File: src/rtl/mem_stage_pkg.sv
// Shared types and constants for the MEM pipeline stage: op codes, exception codes,
// FSM encoding and the MEM/WB register payload.
package mem_stage_pkg;

  localparam int unsigned WORD_ADDR_W = 30;
  localparam int unsigned WORD_DATA_W = 32;
  localparam int unsigned REG_ADDR_W  = 5;
  localparam int unsigned CTRL_OP_W   = 2;
  localparam int unsigned EXP_W       = 3;
  localparam int unsigned MEM_OP_W    = 2;
  localparam int unsigned TIMEOUT_DEF = 16;

  typedef enum logic [MEM_OP_W-1:0] {
    MEM_OP_NOP = 2'd0,
    MEM_OP_LDW = 2'd1,
    MEM_OP_STW = 2'd2
  } mem_op_e;

  localparam logic [CTRL_OP_W-1:0] CTRL_OP_NOP = CTRL_OP_W'(0);

  localparam logic [EXP_W-1:0] ISA_EXP_NO_EXP     = 3'd0;
  localparam logic [EXP_W-1:0] ISA_EXP_MISS_ALIGN = 3'd4;
  localparam logic [EXP_W-1:0] ISA_EXP_BUS_ERR    = 3'd7;

  typedef enum logic [1:0] {
    ST_IDLE   = 2'd0,
    ST_ACCESS = 2'd1,
    ST_DONE   = 2'd2
  } state_e;

  typedef struct packed {
    logic [WORD_ADDR_W-1:0] pc;
    logic                   en;
    logic                   br_flag;
    logic [CTRL_OP_W-1:0]   ctrl_op;
    logic [REG_ADDR_W-1:0]  dst_addr;
    logic                   gpr_we_;
    logic [EXP_W-1:0]       exp_code;
    logic [WORD_DATA_W-1:0] out;
  } mem_wb_t;

  localparam mem_wb_t MEM_WB_RST = '{
    pc:       WORD_ADDR_W'(0),
    en:       1'b0,
    br_flag:  1'b0,
    ctrl_op:  CTRL_OP_NOP,
    dst_addr: REG_ADDR_W'(0),
    gpr_we_:  1'b1,
    exp_code: ISA_EXP_NO_EXP,
    out:      WORD_DATA_W'(0)
  };

  // Byte address to word address.
  function automatic logic [WORD_ADDR_W-1:0] word_addr(input logic [WORD_DATA_W-1:0] byte_addr);
    return byte_addr[WORD_DATA_W-1:2];
  endfunction

endpackage

File: src/rtl/mem_stage_mem_reg.sv
// MEM/WB pipeline register: applies stall hold, flush clear and exception muxing,
// and exposes the value it is about to load for forwarding.
module mem_stage_mem_reg
  import mem_stage_pkg::*;
(
  input  logic                   clk,
  input  logic                   reset,
  input  logic                   stall,
  input  logic                   flush,
  input  logic                   busy,
  input  logic                   miss,
  input  logic                   bus_err,
  input  logic                   flushed,
  input  logic                   done,
  input  logic [MEM_OP_W-1:0]    ex_mem_op,
  input  mem_wb_t                ex_wb,
  input  logic [WORD_DATA_W-1:0] rd_data,
  output mem_wb_t                q,
  output logic [WORD_DATA_W-1:0] fwd_data
);

  mem_wb_t nxt;

  // Next MEM/WB contents; holds whenever the pipeline is not advancing.
  always_comb begin
    nxt = q;
    if (!stall && !busy) begin
      if (flush || flushed) begin
        nxt = MEM_WB_RST;
      end else if (miss || bus_err) begin
        nxt          = ex_wb;
        nxt.br_flag  = 1'b0;
        nxt.ctrl_op  = CTRL_OP_NOP;
        nxt.gpr_we_  = 1'b1;
        nxt.exp_code = miss ? ISA_EXP_MISS_ALIGN : ISA_EXP_BUS_ERR;
        nxt.out      = WORD_DATA_W'(0);
      end else begin
        nxt = ex_wb;
        // Load data only exists once the bus cycle has finished.
        if (done && (ex_mem_op == MEM_OP_LDW)) begin
          nxt.out = rd_data;
        end
      end
    end
  end

  assign fwd_data = nxt.out;

  always_ff @(posedge clk) begin
    if (!reset) begin
      q <= MEM_WB_RST;
    end else begin
      q <= nxt;
    end
  end

endmodule

File: src/rtl/mem_stage.sv
// MEM pipeline stage: runs word loads/stores over a strobe/ready bus with a timeout,
// stalls the pipeline while the access is in flight and feeds the MEM/WB register.
module mem_stage
  import mem_stage_pkg::*;
#(
  parameter int unsigned TIMEOUT = TIMEOUT_DEF
) (
  input  logic                   clk,
  input  logic                   reset,
  input  logic                   stall,
  input  logic                   flush,
  output logic                   busy,
  output logic [WORD_DATA_W-1:0] fwd_data,
  input  logic [WORD_ADDR_W-1:0] ex_pc,
  input  logic                   ex_en,
  input  logic                   ex_br_flag,
  input  logic [MEM_OP_W-1:0]    ex_mem_op,
  input  logic [WORD_DATA_W-1:0] ex_mem_wr_data,
  input  logic [CTRL_OP_W-1:0]   ex_ctrl_op,
  input  logic [REG_ADDR_W-1:0]  ex_dst_addr,
  input  logic                   ex_gpr_we_,
  input  logic [EXP_W-1:0]       ex_exp_code,
  input  logic [WORD_DATA_W-1:0] ex_out,
  input  logic [WORD_DATA_W-1:0] bus_rd_data,
  input  logic                   bus_rdy_,
  output logic                   bus_as_,
  output logic                   bus_rw,
  output logic [WORD_ADDR_W-1:0] bus_addr,
  output logic [WORD_DATA_W-1:0] bus_wr_data,
  output logic [WORD_ADDR_W-1:0] mem_pc,
  output logic                   mem_en,
  output logic                   mem_br_flag,
  output logic [CTRL_OP_W-1:0]   mem_ctrl_op,
  output logic [REG_ADDR_W-1:0]  mem_dst_addr,
  output logic                   mem_gpr_we_,
  output logic [EXP_W-1:0]       mem_exp_code,
  output logic [WORD_DATA_W-1:0] mem_out
);

  localparam int unsigned CNT_W = $clog2(TIMEOUT);
  localparam logic [CNT_W-1:0] CNT_LAST = CNT_W'(TIMEOUT - 1);

  state_e                 state, state_nxt;
  logic [CNT_W-1:0]       cnt;
  logic [WORD_DATA_W-1:0] rd_data;
  logic                   bus_err;
  logic                   flushed;
  logic                   is_mem;
  logic                   aligned;
  logic                   req;
  logic                   miss;
  mem_wb_t                ex_wb;
  mem_wb_t                mem_q;

  assign is_mem  = ex_en && (ex_mem_op != MEM_OP_NOP);
  assign aligned = (ex_out[1:0] == 2'b00);
  assign req     = is_mem && (ex_exp_code == ISA_EXP_NO_EXP) && aligned && !flush;
  assign miss    = is_mem && !aligned;

  always_ff @(posedge clk) begin
    if (!reset) begin
      state <= ST_IDLE;
    end else begin
      state <= state_nxt;
    end
  end

  // Next state and pipeline stall request.
  always_comb begin
    state_nxt = state;
    busy      = 1'b0;
    case (state)
      ST_IDLE: begin
        if (req) begin
          busy      = 1'b1;
          state_nxt = ST_ACCESS;
        end
      end
      ST_ACCESS: begin
        busy = 1'b1;
        if (!bus_rdy_ || (cnt == CNT_LAST)) begin
          state_nxt = ST_DONE;
        end
      end
      ST_DONE: begin
        if (!stall) begin
          state_nxt = ST_IDLE;
        end
      end
      default: state_nxt = ST_IDLE;
    endcase
  end

  // Bus interface registers, wait counter and per-access status flags.
  always_ff @(posedge clk) begin
    if (!reset) begin
      cnt         <= CNT_W'(0);
      bus_as_     <= 1'b1;
      bus_rw      <= 1'b1;
      bus_addr    <= WORD_ADDR_W'(0);
      bus_wr_data <= WORD_DATA_W'(0);
      rd_data     <= WORD_DATA_W'(0);
      bus_err     <= 1'b0;
      flushed     <= 1'b0;
    end else begin
      case (state)
        ST_IDLE: begin
          cnt     <= CNT_W'(0);
          bus_err <= 1'b0;
          flushed <= 1'b0;
          if (req) begin
            bus_addr    <= word_addr(ex_out);
            bus_wr_data <= ex_mem_wr_data;
            bus_rw      <= (ex_mem_op == MEM_OP_LDW);
            bus_as_     <= 1'b0;
          end
        end
        ST_ACCESS: begin
          // A flush cannot abort the bus cycle; remember it and drop the result later.
          if (flush) begin
            flushed <= 1'b1;
          end
          if (!bus_rdy_) begin
            rd_data <= bus_rd_data;
            bus_as_ <= 1'b1;
          end else if (cnt == CNT_LAST) begin
            bus_as_ <= 1'b1;
            bus_err <= 1'b1;
          end else begin
            cnt <= cnt + CNT_W'(1);
          end
        end
        ST_DONE: begin
          if (!stall) begin
            cnt     <= CNT_W'(0);
            bus_err <= 1'b0;
            flushed <= 1'b0;
          end
        end
        default: ;
      endcase
    end
  end

  assign ex_wb = '{
    pc:       ex_pc,
    en:       ex_en,
    br_flag:  ex_br_flag,
    ctrl_op:  ex_ctrl_op,
    dst_addr: ex_dst_addr,
    gpr_we_:  ex_gpr_we_,
    exp_code: ex_exp_code,
    out:      ex_out
  };

  mem_stage_mem_reg u_mem_reg (
    .clk       (clk),
    .reset     (reset),
    .stall     (stall),
    .flush     (flush),
    .busy      (busy),
    .miss      (miss),
    .bus_err   (bus_err),
    .flushed   (flushed),
    .done      (state == ST_DONE),
    .ex_mem_op (ex_mem_op),
    .ex_wb     (ex_wb),
    .rd_data   (rd_data),
    .q         (mem_q),
    .fwd_data  (fwd_data)
  );

  assign mem_pc       = mem_q.pc;
  assign mem_en       = mem_q.en;
  assign mem_br_flag  = mem_q.br_flag;
  assign mem_ctrl_op  = mem_q.ctrl_op;
  assign mem_dst_addr = mem_q.dst_addr;
  assign mem_gpr_we_  = mem_q.gpr_we_;
  assign mem_exp_code = mem_q.exp_code;
  assign mem_out      = mem_q.out;

endmodule
File: config.mk
export PLATFORM = ihp-sg13g2
export DESIGN_NAME = mem_stage
export DESIGN_NICKNAME = d
export VERILOG_FILES = /design/src/rtl/mem_stage_pkg.sv /design/src/rtl/mem_stage_mem_reg.sv /design/src/rtl/mem_stage.sv
export SDC_FILE = /design/constraint.sdc
export NUM_CORES = 1
export LEC_CHECK = 0
export ABC_CLOCK_PERIOD_IN_PS = 3200
export BUFFER_PORTS_ARGS = -buffer_cell sg13g2_buf_1
export CAP_MARGIN = 30
export CORE_UTILIZATION = 25
export CTS_CLUSTER_DIAMETER = 50
export DETAILED_ROUTE_END_ITERATION = 10
export SETUP_SLACK_MARGIN = 0.5
export SYNTH_ARGS = -nofsm -noshare
export SYNTH_HDL_FRONTEND = slang
export SYNTH_SLANG_ARGS = --single-unit
File: constraint.sdc
create_clock -name clk -period 3.2 [get_ports clk]
set_clock_uncertainty 0.15 [all_clocks]
set_input_delay 0.16 -clock clk [delete_from_list [all_inputs] [get_ports clk]]
set_output_delay 0.16 -clock clk [all_outputs]
set_load 0.005 [all_outputs]
### Word level (Yosys, flattened, before mapping)

Cells that the tools add are included.

| storage, ports and cells | value |
|---|---|
| bits in registers | 179 |
| output and inout port bits | 172 |
| logic and storage cells | 83 |

| cells by class | value |
|---|---|
| reductions and logical operators | 28 |
| bitwise operators | 1 |
| equality and inequality tests | 12 |
| $add $sub $neg | 1 |
| mux-type cells | 24 |

Operator list:

| operator | number |
|---|---|
| 75-bit two-way mux | 1 |
| 32-bit two-way mux | 2 |
| 44-bit two-way mux | 1 |
| 2-bit inequality test, second input constant | 7 |
| 4-bit two-way mux | 3 |
| 4-bit one-hot mux with 3 select lines | 1 |
| 3-bit AND reduction | 3 |
| 2-bit two-way mux | 4 |
| 4-bit AND reduction | 2 |
| 1-bit logical AND | 7 |
| 1-bit two-way mux | 7 |
| 1-bit one-hot mux with 3 select lines | 2 |
| 2-bit one-hot mux with 3 select lines | 1 |
| 1-bit logical NOT | 5 |
| 4-bit by 1-bit adder with 4-bit output, second input constant | 1 |
| 2-bit by 1-bit == test with 1-bit output, second input constant | 2 |
| 4-bit == test, second input constant | 1 |
| 2-bit logical NOT | 2 |
| 1-bit one-hot mux with 2 select lines | 2 |
| 2-bit AND reduction | 2 |
| 2-bit nonzero test | 2 |
| 3-bit logical NOT | 1 |
| 1-bit logical OR | 3 |
| 3-bit inequality test, second input constant | 1 |
| 3 further kinds | 3 |

### Depth between registers and ports, before layout

Gate-level depths: netlist (run 1).

| depth | value |
|---|---|
| depth in word-level cells | 10 |
| depth in mapped cells | 8 |

### Hierarchy

From an unflattened synthesis (run 1), not the netlist that was laid out.

| second synthesis, totals | value |
|---|---|
| cell total of the unflattened synthesis | 880 |
| area total of the unflattened synthesis | 15140.9 um2 |

Modules (own cells, without submodules):

| module | instances | area each (um2) | cells an instance | seq. area each (um2) |
|---|---|---|---|---|
| mem_stage | 1 | 8215.5 | 467 | 5094.8 |
| mem_stage_mem_reg | 1 | 6925.4 | 413 | 3674.2 |

### Worst setup path after synthesis (run 1)

OpenSTA, ideal clock, no wires.

| timing path | value |
|---|---|
| path type | input -> register |
| start | input port ex_exp_code[2] |
| end | register u_mem_reg.q[29] (netlist bit) |
| library setup time | 0.117 ns |
| arrival | 1.026 ns |
| stages | 7 |
| path slack | 1.907 ns |
| path through | or4_1 > nor4_2 > nor3_2 > buf_4 > buf_8 > mux2_1 > and2_1 |

| between the ends | value |
|---|---|
| word-level cells in the longest chain between the ends | 9 |

RTL lines:

| item | line | text |
|---|---|---|
| start, declared | mem_stage.sv:22 | `input logic [EXP_W-1:0] ex_exp_code,` |
| 3-bit logical NOT | mem_stage.sv:57 | `assign req = is_mem && (ex_exp_code == ISA_EXP_NO_EXP) && aligned && !flush;` |
| 1-bit logical AND (3 in a row) | mem_stage.sv:57 |  |
| 1-bit two-way mux | mem_stage.sv:74 | `if (req) begin` |
| 1-bit one-hot mux with 2 select lines | mem_stage.sv:72 | `case (state)` |
| 1-bit logical NOT | mem_stage_mem_reg.sv:27 | `if (!stall && !busy) begin` |
| 1-bit logical AND | mem_stage_mem_reg.sv:27 |  |
| 32-bit two-way mux | mem_stage_mem_reg.sv:27 |  |
| net fwd_data[29] | mem_stage.sv:13 | `output logic [WORD_DATA_W-1:0] fwd_data,` |
| end signal, assigned | mem_stage_mem_reg.sv:53 | `q <= nxt;` |
| end, declared | mem_stage_mem_reg.sv:18 | `output mem_wb_t q,` |

The timed path passes the listed nets, and every way through them passes these cells.
A chain may end at the register's enable or synchronous reset.

### Worst setup path in the final report (run 1)

| timing path | value |
|---|---|
| start | register state[1] |
| end | output port fwd_data[18] |

| between the ends | value |
|---|---|
| word-level cells in the longest chain between the ends | 6 |
| elaborated cells between the ends (all ways) | 11 |

RTL lines:

| item | line | text |
|---|---|---|
| start, declared | mem_stage.sv:43 | `state_e state, state_nxt;` |
| start signal, assigned | mem_stage.sv:64 | `state <= state_nxt;` |
| 2-bit == test | mem_stage.sv:165 | `.done (state == ST_DONE),` |
| 1-bit logical AND | mem_stage_mem_reg.sv:40 | `if (done && (ex_mem_op == MEM_OP_LDW)) begin` |
| 32-bit two-way mux | mem_stage_mem_reg.sv:40 |  |
| 44-bit two-way mux | mem_stage_mem_reg.sv:30 | `end else if (miss \|\| bus_err) begin` |
| 75-bit two-way mux | mem_stage_mem_reg.sv:28 | `if (flush \|\| flushed) begin` |
| 32-bit two-way mux * | mem_stage_mem_reg.sv:27 |  |
| end, declared | mem_stage.sv:13 |  |

Every way passes the cells marked *; elsewhere a longest branch is shown, timed or not.

==> impl_metrics.yaml, run 1 <==
outcome:
  status: "finished with violations"
  violations: "fanout limit"
layout:
  final_cell_mix: "buf_1, dfrbpq_1, tiehi"
  drive_above_1_share_pct: 3.20
  area_delta_synth_final_pct: 49.3
  diodes: 0
  nets: 1758
  final_common_cell: "buf_1"
timing:
  max_freq_mhz: 421
  final-setup-viol-count: 0
  fin_ws_ns: 0.827
  drv_fanout: 1
  post-route-period-util_pct: 74.2
  slew_violations: 0
  rsz0062_at_grt: "false"
  fin_setup_tns_ns: 0
  hold_viol: 0
  maxSlewHeadroom_pct: 79.4
  fin_crit_ns: 2.37
  tightest_slew_ns: 0.517
detailed_routing:
  viasPerCell: 5.24
  remaining_drc_errors: 0
  initialDrtViolationCount: 425
  drt_wl_total_um: 45100
  drt-wirelength-per-cell_um: 27.8
  first_pass_iters: 5
  detail-route-antenna-nets: 0
  routed-via-count: 8502
hold_path:
  hp-class: "in -> reg"
  min_from: "ex_out[0]"
clock_tree:
  cts_tree: "built"
  clk_pin_slew_ns: 0.03
  cts_buffers: 49
  cts_sinks: 179
  cts_buffer_depth: 3
  ctsResizeCount: 0
  clock_latency_ns: 0.38
  cts_root_buf: "buf_8"
  htree_levels: 5
synth:
  yosysWarnings: 1
  yosysTopAreaCell: "dfrbpq_1"
  syn_avg_cell_area_um2: 17.1
  synth_top_area_share_pct: 57.1
  syn_area_um2: 15300
  synth.area.top_cells: "dfrbpq_1, a21oi_1, nand2_1, nand2b_1, nand3_1"
  ys_seq_area_share_pct: 57.1
  synth_cell_types: 28
  synthCells: 898
  yosys_register_bits: 179
critical_path:
  crit_type: "reg -> out"
  crit_chain: "buf_1, nor2b_1, buf_1, buf_1, nand3_1, a21oi_1, mux2_1, buf_1"
  cp_max_fo: 8
  cp_data_required_time_ns: 2.89
  critPathArrivalTime_ns: 2.06
  crit_slowest_cell: "nor2b_1"
  slowest_delay_ns: 0.42
  critPathMostFrequentCell: "buf_1"
  r2r-start: "state[1]$_SDFFE_PN0P_"
  setup.worst_path.start: "state[1]$_SDFFE_PN0P_"
  cp-start-kind: "register"
  cp-end-kind: "primary output"
place:
  routabilityCongestion: 0.584
  portBuffers: 317
  hpwl_um: 35000
  place_ws_ns: 1.16
global_routing:
  grt_busiest_layer: "Metal2"
  gr-total-overflow: 0
  metal3_usage_pct: 11.7
  antenna_found_initial: 0
  grt_pass1_vias: 8919
  grt_pass1_wl_um: 66600
  grt_start_max_net_pins: 17
  grt.total_usage_pct: 7.33
  grt_use_metal2_pct: 18.2
  metal4_usage_pct: 0.161
floorplanning:
  rows: 65
  nWellTaps: 0
  die_width_um: 283
  placeableCoreArea_um2: 60700
  die_h_um: 283
  die_area_um2: 79900
  top_level_ports: 318
  start_util_pct: 25.3
power_and_ir_drop:
  leakagePower_nw: 2490
  power_per_cell_area_nw_per_um2: 249
  worst_ir_drop_vdd_mv: 2.93
run:
  drv_cap: 0
==> where the power goes <==
part	internal, mW	switching [mW]	total (mW)
Clock	1.50	0.753	2.25
Combinational	0.189	0.182	0.371
Sequential	3.07	0.0119	3.08
Total	4.75	0.946	5.70
==> cells by family (layout without fill, tap and decap cells) <==
logic type	Yosys count	after routing	share of synthesized area (%)
mux	32	32	3.78
simple gates	386	386	21.4
xor+xnor	1	1	0.0946
buf+inv	83	630	4.71
flops	179	179	57.1
compound gates	216	216	12.8
other cells	1	179	0.0473
==> flip-flops by register name (all words and copies together) (netlist names) <==
signal / count
bus_addr: 30
bus_rw: 1
bus_err: 1
cnt: 4
flushed: 1
state: 2
rd_data: 32
bus_as_: 1
bus_wr_data: 32
u_mem_reg.q: 75
==> critical path: cells and delay by family (launching register included) <==
family | cells | cell delay [ns]
compound gates | 1 | 0.11
buf+inv | 4 | 0.68
flops | 1 | 0.20
mux | 1 | 0.14
simple gates | 2 | 0.55
==> layout make-up <==
cell class | count | area [um^2]
Inverter | 3 | 16.3
Sequential cell | 179 | 8770
Fill cell | 3827 | 37800
Multi-Input combinational cell | 635 | 5850
Clock buffer | 49 | 1500
Timing Repair Buffer | 565 | 5400
Clock inverter | 13 | 70.8
Tie cell | 179 | 1300
==> cell usage after synthesis (all sizes together) <==
cell type	n
a21oi	175
nor3	4
nor2b	8
a22oi	1
nand3b	1
inv	3
tiehi	1
and2	34
buf	80
and3	1
nand2	140
nor2	9
xor2	1
dfrbpq	179
or4	1
nand3	79
o21ai	39
nor4	1
or3	3
and4	2
mux2	32
or2	5
a21o	1
nand2b	98
==> routing by layer <==
layer | vias to the layer above | routed length, um | part of all wire [%]
Metal2 | 3951 | 24000 | 53
Metal3 | 125 | 20200 | 45
Metal5 | - | 0 | 0
Metal1 | 4426 | - | -
Metal4 | 0 | 925 | 2.0
==> per-stage QoR <==
stage	cell area (um^2)	hold slack (ns)	instances	power, mW	utilization (%)
6_report	22900	0.0589	1623	5.70	37.7
5_1_grt	22900	0.0446	1623	5.90	37.7
4_1_cts	22900	0.0357	1623	5.75	37.7
3_5_place_dp	19000	0.135	1418	3.36	31.3
3_3_place_gp	19000	0.131	1418	3.36	31.3
2_1_floorplan	16600	0.116	1076	3.24	-
==> worst paths after layout <==
kind              depth (start not counted)                           end  slack [ns]
hold / removal                            5     u_mem_reg.q[0]$_SDFF_PN0_        0.06
setup reg to reg                          8    u_mem_reg.q[18]$_SDFF_PN0_        1.24
setup / recovery                          8                  fwd_data[18]        0.83
hold reg to reg                           2  u_mem_reg.q[44]$_SDFFE_PN0P_        0.14
==> repair_timing <==
item | in CTS | in global routing
setup buffers | 0 | 0
hold endpoints to repair | 144 | 0
hold buffers | 143 | 0
Note: power is estimated with default switching activity, not from simulation.
==> run 2: changes to the inputs <==
--- a/config.mk
+++ b/config.mk
@@ -5,7 +5,8 @@
 export SDC_FILE = /design/constraint.sdc
 export NUM_CORES = 1
 export LEC_CHECK = 0
-export ABC_CLOCK_PERIOD_IN_PS = 3200
+export ABC_AREA = 1
+export ABC_CLOCK_PERIOD_IN_PS = 2300
 export BUFFER_PORTS_ARGS = -buffer_cell sg13g2_buf_1
 export CAP_MARGIN = 30
 export CORE_UTILIZATION = 25
==> constraint.sdc (replaced) <==
create_clock -name clk -period 2.3 [get_ports clk]
set_clock_uncertainty 0.15 [all_clocks]
set_input_delay 0.115 -clock clk [delete_from_list [all_inputs] [get_ports clk]]
set_output_delay 0.115 -clock clk [all_outputs]
set_load 0.005 [all_outputs]
==> run 2 against run 1 <==
  * The run still ends with fanout limit unresolved
  * Count of clock-buffer cells in the layout unchanged
  * Synthesized cell count up 23%
  * Via count rose by 15%
  * First-iteration DRC count is 57% higher
  * Global-route usage up 0.38 points
  * Setup slack got worse by 0.60 ns
  * Final area increased by 13%
  * Routed wire length rose by 14%
  * Clock power is 40% higher
  * Worst hold slack improved by 0.033 ns
  * Critical path type is now reg -> reg
==> impl_metrics.yaml, run 2 <==
synth:
  synth_top_area_share_pct: 53.6
  synth.area.top_cells: "dfrbpq_1, nand2_1, o21ai_1, a21oi_1, inv_1"
  yosys-top-cells-count: "nand2_1, dfrbpq_1, inv_1, o21ai_1, a21oi_1"
  syn_area_um2: 16400
  yosysWarnings: 1
  synth_cell_types: 22
  syn_avg_cell_area_um2: 14.8
  synth_most_common_cell: "nand2_1"
  synth_flop_cell: "dfrbpq_1"
  yosysTopAreaCell: "dfrbpq_1"
  ys_seq_area_share_pct: 53.6
  synthCells: 1108
  yosys_register_bits: 179
timing:
  hold_viol: 0
  max_freq_mhz: 483
  drv_fanout: 1
  rsz0062_at_grt: "true"
  post-route-period-util_pct: 90.0
  maxSlewHeadroom_pct: 87.3
  tightest_slew_ns: 0.317
  slew_violations: 0
  hold_ws_ns: 0.0917
  final-setup-viol-count: 0
  fin_crit_ns: 2.07
  fin_setup_tns_ns: 0
layout:
  multiInputGateArea_um2: 5900
  diodes: 0
  fin_area_um2: 25900
  largest_reg_flops: 75
  nets: 2095
  final_common_cell: "buf_1"
  area_delta_synth_final_pct: 58.0
  reg_top3: "u_mem_reg.q: 75 flops, bus_wr_data: 32 flops, rd_data: 32 flops"
  finalNonFillerCells: 1960
  drive_above_1_share_pct: 12.0
  final_cell_mix: "buf_1, nand2_1, tiehi"
  seq_area_um2: 8770
  layout.filler_cells: 4026
  regMostFlops: "u_mem_reg.q"
detailed_routing:
  wl_metal2_um: 26900
  remaining_drc_errors: 0
  routed-via-count: 9805
  first_pass_iters: 4
  drt-wirelength-per-cell_um: 26.1
  detail-route-antenna-nets: 0
  viasPerCell: 5.00
  initialDrtViolationCount: 669
  wl_metal3_um: 22000
  drt_wl_total_um: 51200
  dr_wl_metal4_um: 2290
floorplanning:
  die_width_um: 291
  die_h_um: 291
  rows: 67
  nWellTaps: 0
  top_level_ports: 318
  die_area_um2: 84600
  placeableCoreArea_um2: 64700
  start_util_pct: 25.3
critical_path:
  cp-end-kind: "register"
  cp-start-kind: "register"
  cp_max_fo: 3
  ff2ff_path_depth: 24
  critPathArrivalTime_ns: 2.17
  crit_type: "reg -> reg"
  r2r-start: "state[1]$_SDFFE_PN0P_"
  reg2reg_to: "state[1]$_SDFFE_PN0P_"
  cp_data_required_time_ns: 2.40
  reg2reg_slack_ns: 0.23
place:
  portBuffers: 317
  hpwl_um: 37100
  placed_area_um2: 19900
  placed_cells: 1647
  routabilityCongestion: 0.573
hold_path:
  hp-class: "in -> reg"
  min_path_cells: 4
  min_to: "bus_wr_data[3]$_SDFFE_PN0P_"
  min_from: "reset"
clock_tree:
  clk_pin_slew_ns: 0.03
  cts_root_buf: "buf_8"
  cts_buffer_depth: 3
  cts_tree: "built"
  cts_sinks: 179
  cts_buffers: 49
  htree_levels: 5
  clock_latency_ns: 0.38
global_routing:
  antenna_found_initial: 0
  gr-total-overflow: 0
  grt.total_usage_pct: 7.71
  grt_start_max_net_pins: 17
  grt_pass1_vias: 9649
  grt_pass1_wl_um: 73200
power_and_ir_drop:
  total_power_mw: 8.58
  worst_ir_drop_vdd_mv: 6.08
  leakagePower_nw: 2610
  power_per_cell_area_nw_per_um2: 332
outcome:
  violations: "fanout limit"
  status: "finished with violations"
run:
  drv_cap: 0
==> run 2: cell families (layout without fill, tap and decap cells) <==
kind of cell / after synthesis / count (layout) / share of synthesized area [%]
AO/OA/AOI/OAI: 239 / 239 / 13.3
other: 1 / 179 / 0.0444
AND/OR/NAND/NOR: 443 / 443 / 21.9
flip-flops: 179 / 179 / 53.6
buffers and inverters: 246 / 920 / 11.2
==> run 2: where the power goes <==
group | total [mW] | internal (mW) | switching, mW
Clock | 3.14 | 2.08 | 1.06
Combinational | 1.02 | 0.519 | 0.506
Sequential | 4.41 | 4.37 | 0.0386
Total | 8.58 | 6.97 | 1.60
==> run 2: cell type report <==
type | count | area share [%]
Clock buffer | 49 | 5.82
Clock inverter | 13 | 0.274
Inverter | 175 | 3.87
Multi-Input combinational cell | 682 | 22.8
Sequential cell | 179 | 33.9
Tie cell | 179 | 5.02
Timing Repair Buffer | 683 | 28.3
==> run 2: worst max-delay path by stage <==
stage | start | end | slack [ns] | cells past startpoint
floorplan | state[0]$_SDFFE_PN0P_ | u_mem_reg.q[36]$_SDFFE_PN0P_ | 1.18 | 9
global placement | ex_mem_op[0] | fwd_data[14] | 0.25 | 11
detailed placement | ex_mem_op[0] | fwd_data[14] | 0.27 | 11
CTS | state[1]$_SDFFE_PN0P_ | fwd_data[14] | 0.44 | 12
global route | state[1]$_SDFFE_PN0P_ | state[1]$_SDFFE_PN0P_ | 0.15 | 24
finish | state[1]$_SDFFE_PN0P_ | state[1]$_SDFFE_PN0P_ | 0.23 | 24
==> run 2: worst max-delay path, stage by stage, from the launching register on <==
cell	delay (ns)
dfrbpq_2	0.20
inv_4	0.03
nor2_2	0.07
buf_1	0.08
buf_1	0.07
buf_1	0.07
buf_1	0.07
buf_1	0.07
buf_1	0.07
buf_2	0.07
buf_1	0.06
buf_1	0.06
buf_1	0.06
buf_1	0.06
buf_1	0.06
buf_1	0.06
buf_1	0.07
buf_1	0.08
buf_1	0.06
buf_1	0.06
buf_1	0.06
buf_1	0.07
buf_2	0.08
nand2_2	0.05
a21oi_2	0.07
==> run 2: metrics by stage <==
stage | util (%) | setup WS [ns]
3_5_place_dp | 30.8 | 0.267
4_1_cts | 38.9 | 0.442
6_report | 40.0 | 0.231
2_1_floorplan | - | 1.18
3_3_place_gp | 30.8 | 0.247
5_1_grt | 40.0 | 0.151
==> run 2: per-layer routing <==
metal	track usage, %	up-vias	part of all wire (%)
Metal5	0	-	0
Metal4	0.370	0	4.5
Metal3	11.9	328	43
Metal2	19.3	4414	53
Metal1	-	5063	-
==> run 2: timing repair <==
| item | 4_1_cts | 5_1_grt |
|---|---|---|
| setup buffers | 78 | 24 |
| hold endpoints to repair | 163 | 0 |
| gates resized for setup | 114 | 99 |
| endpoints found under the setup margin | 53 | 47 |
| hold buffers | 149 | 0 |
| pin swaps | 48 | 51 |
==> run 3: changes to the inputs <==
--- a/config.mk
+++ b/config.mk
@@ -9,9 +9,10 @@
 export ABC_CLOCK_PERIOD_IN_PS = 2300
 export BUFFER_PORTS_ARGS = -buffer_cell sg13g2_buf_1
 export CAP_MARGIN = 30
-export CORE_UTILIZATION = 25
+export CORE_UTILIZATION = 40
 export CTS_CLUSTER_DIAMETER = 50
 export DETAILED_ROUTE_END_ITERATION = 10
+export PLACE_DENSITY = 0.65
 export SETUP_SLACK_MARGIN = 0.5
 export SYNTH_ARGS = -nofsm -noshare
 export SYNTH_HDL_FRONTEND = slang
==> run 3 against run 2 <==
  * The flow still finishes with violations (fanout limit)
  * Maximum frequency increased by 3.1%
  * First-iteration DRC count decreased by 25%
  * Non-clock buffer count down 57
  * Die area down 33%
  * Sequential power hardly changed
  * Worst hold slack got worse by 0.026 ns
  * Setup slack improved by 0.062 ns
  * Routed wire length fell by 13%
  * Final cell count shrank 2.9%
  * Combinational power decreased by 9%
==> impl_metrics.yaml, run 3 (synthesized netlist as in run 2, its figures left out) <==
outcome:
  status: "finished with violations"
  violations: "fanout limit"
timing:
  fin_ws_ns: 0.292
  rsz0062_at_grt: "true"
  post-route-period-util_pct: 87.3
  max_freq_mhz: 498
  drv_fanout: 1
  maxSlewHeadroom_pct: 88.3
  fin_crit_ns: 2.01
  fin_setup_tns_ns: 0
  tightest_slew_ns: 0.292
  final-setup-viol-count: 0
  hold_viol: 0
  slew_violations: 0
power_and_ir_drop:
  leakagePower_nw: 1130
  pwr-share-seq_pct: 52.2
  p_sw_share_pct: 18.1
  comb_power_share_pct: 11.0
  p_int_mw: 6.92
  clock_power_share_pct: 36.8
  power_per_cell_area_nw_per_um2: 337
  worst_ir_drop_vdd_mv: 7.48
  power_switching_mw: 1.53
clock_tree:
  cts_buffer_depth: 3
  cts_sinks: 179
  clk_pin_slew_ns: 0.03
  cts_buffers: 49
  htree_levels: 5
  clock_latency_ns: 0.37
  cts_root_buf: "buf_8"
  cts_tree: "built"
global_routing:
  grt.total_usage_pct: 10.2
  grt_start_max_net_pins: 17
  antenna_found_initial: 0
  gr-total-overflow: 0
  grt_pass1_vias: 9503
  grt_pass1_wl_um: 66200
detailed_routing:
  wl_metal2_um: 24900
  first_pass_iters: 5
  drt_wl_total_um: 44800
  drt-wirelength-per-cell_um: 23.6
  routed-via-count: 9303
  remaining_drc_errors: 0
  dr_wl_metal4_um: 1760
  detail-route-antenna-nets: 0
  initialDrtViolationCount: 502
  viasPerCell: 4.89
  wl_metal3_um: 18100
critical_path:
  critPathMostFrequentCell: "buf_1"
  slowest_delay_ns: 0.20
  cp_data_required_time_ns: 2.39
  cp_max_fo: 3
  cp-start-kind: "register"
  crit_type: "reg -> reg"
  critPathArrivalTime_ns: 2.10
  cp-end-kind: "register"
  crit_slowest_cell: "dfrbpq_2"
  crit_chain: "inv_4, nor2_2, buf_1, buf_1, buf_2, buf_1, buf_1, buf_1, buf_1, buf_1, buf_2, buf_1, buf_1, buf_1, buf_1, buf_1, buf_1, buf_1, buf_1, buf_1, buf_2, nand2_2, a21oi_2"
layout:
  area_delta_synth_final_pct: 53.1
  postLayoutCoreUtil_pct: 62.0
  regMostFlops: "u_mem_reg.q"
  diodes: 0
  drive_above_1_share_pct: 10.3
  layout.filler_cells: 2145
  reg_top3: "u_mem_reg.q: 75 flops, bus_wr_data: 32 flops, rd_data: 32 flops"
  final_common_cell: "buf_1"
  largest_reg_flops: 75
  nets: 2038
  final_cell_mix: "buf_1, nand2_1, tiehi"
floorplanning:
  top_level_ports: 318
  die_h_um: 237
  nWellTaps: 0
  start_util_pct: 40.5
  placeableCoreArea_um2: 40400
  rows: 53
  die_width_um: 237
  die_area_um2: 56300
place:
  routabilityCongestion: 0.578
  place_ws_ns: 0.517
  portBuffers: 317
  hpwl_um: 33200
hold_path:
  hp-class: "in -> reg"
run:
  drv_cap: 0
run 3: area by class of cell:
type,count,area (um^2),area share [%]
repair buffers,626,6560,26.2
multi-input cells,682,5860,23.4
inverters,175,992,3.96
clock buffers,49,1500,6.00
tie cells,179,1300,5.19
clock inverters,13,70.8,0.282
flip-flops and latches,179,8770,35.0
run 3: worst max-delay path: cells and delay by family (launching register included):
kind | cells | cell delay, ns
DFF | 1 | 0.20
AOI/OAI and AO/OA | 1 | 0.07
and+or+nand+nor | 2 | 0.12
buffers and inverters | 20 | 1.33
run 3: metal layers:
metal   global-route usage (%)  up-vias  share of wire (%)
Metal1                       -     4939                  -
Metal5                       0        -             0.0022
Metal4                   0.355        2                3.9
Metal2                    26.7     4122                 56
Metal3                    15.1      240                 40
run 3: power by group through the flow:
stage                     Combinational (mW)  Sequential, mW  Clock, mW
after global routing                    1.03            4.42       3.30
after global placement                 0.670            4.44          0
final                                  0.932            4.41       3.11
after CTS                              0.854            4.41       3.16
after floorplan                        0.418            4.44          0
after detailed placement               0.674            4.45          0
run 3: final timing paths:
| check | startpoint | to | slack, ns | depth (start not counted) |
|---|---|---|---|---|
| worst max-delay path | state[1]$_SDFFE_PN0P_ | state[1]$_SDFFE_PN0P_ | 0.29 | 23 |
| worst min-delay path | reset | u_mem_reg.q[6]$_SDFF_PN0_ | 0.07 | 3 |
| worst max register to register | state[1]$_SDFFE_PN0P_ | state[1]$_SDFFE_PN0P_ | 0.29 | 23 |
| worst min register to register | bus_addr[7]$_SDFFE_PN0P_ | bus_addr[7]$_SDFFE_PN0P_ | 0.13 | 2 |
run 3: timing repair:
action,CTS,global route
setup endpoints to repair,32,36
cloned,0,0
resized for setup,52,90
hold buffers,146,0
setup buffers,40,15
pin swaps,16,40
hold endpoints to repair,162,0
run 3: metrics by stage:
stage               cell area [um^2]  hold slack (ns)  std cells  total power, mW
finish                         25100           0.0658       1903             8.45
global route                   25100           0.0630       1903             8.75
CTS                            24400          0.00456       1888             8.42
detailed placement             19900            0.128       1640             5.12
global placement               19900            0.124       1640             5.11
floorplan                      17700           0.0681       1286             4.86
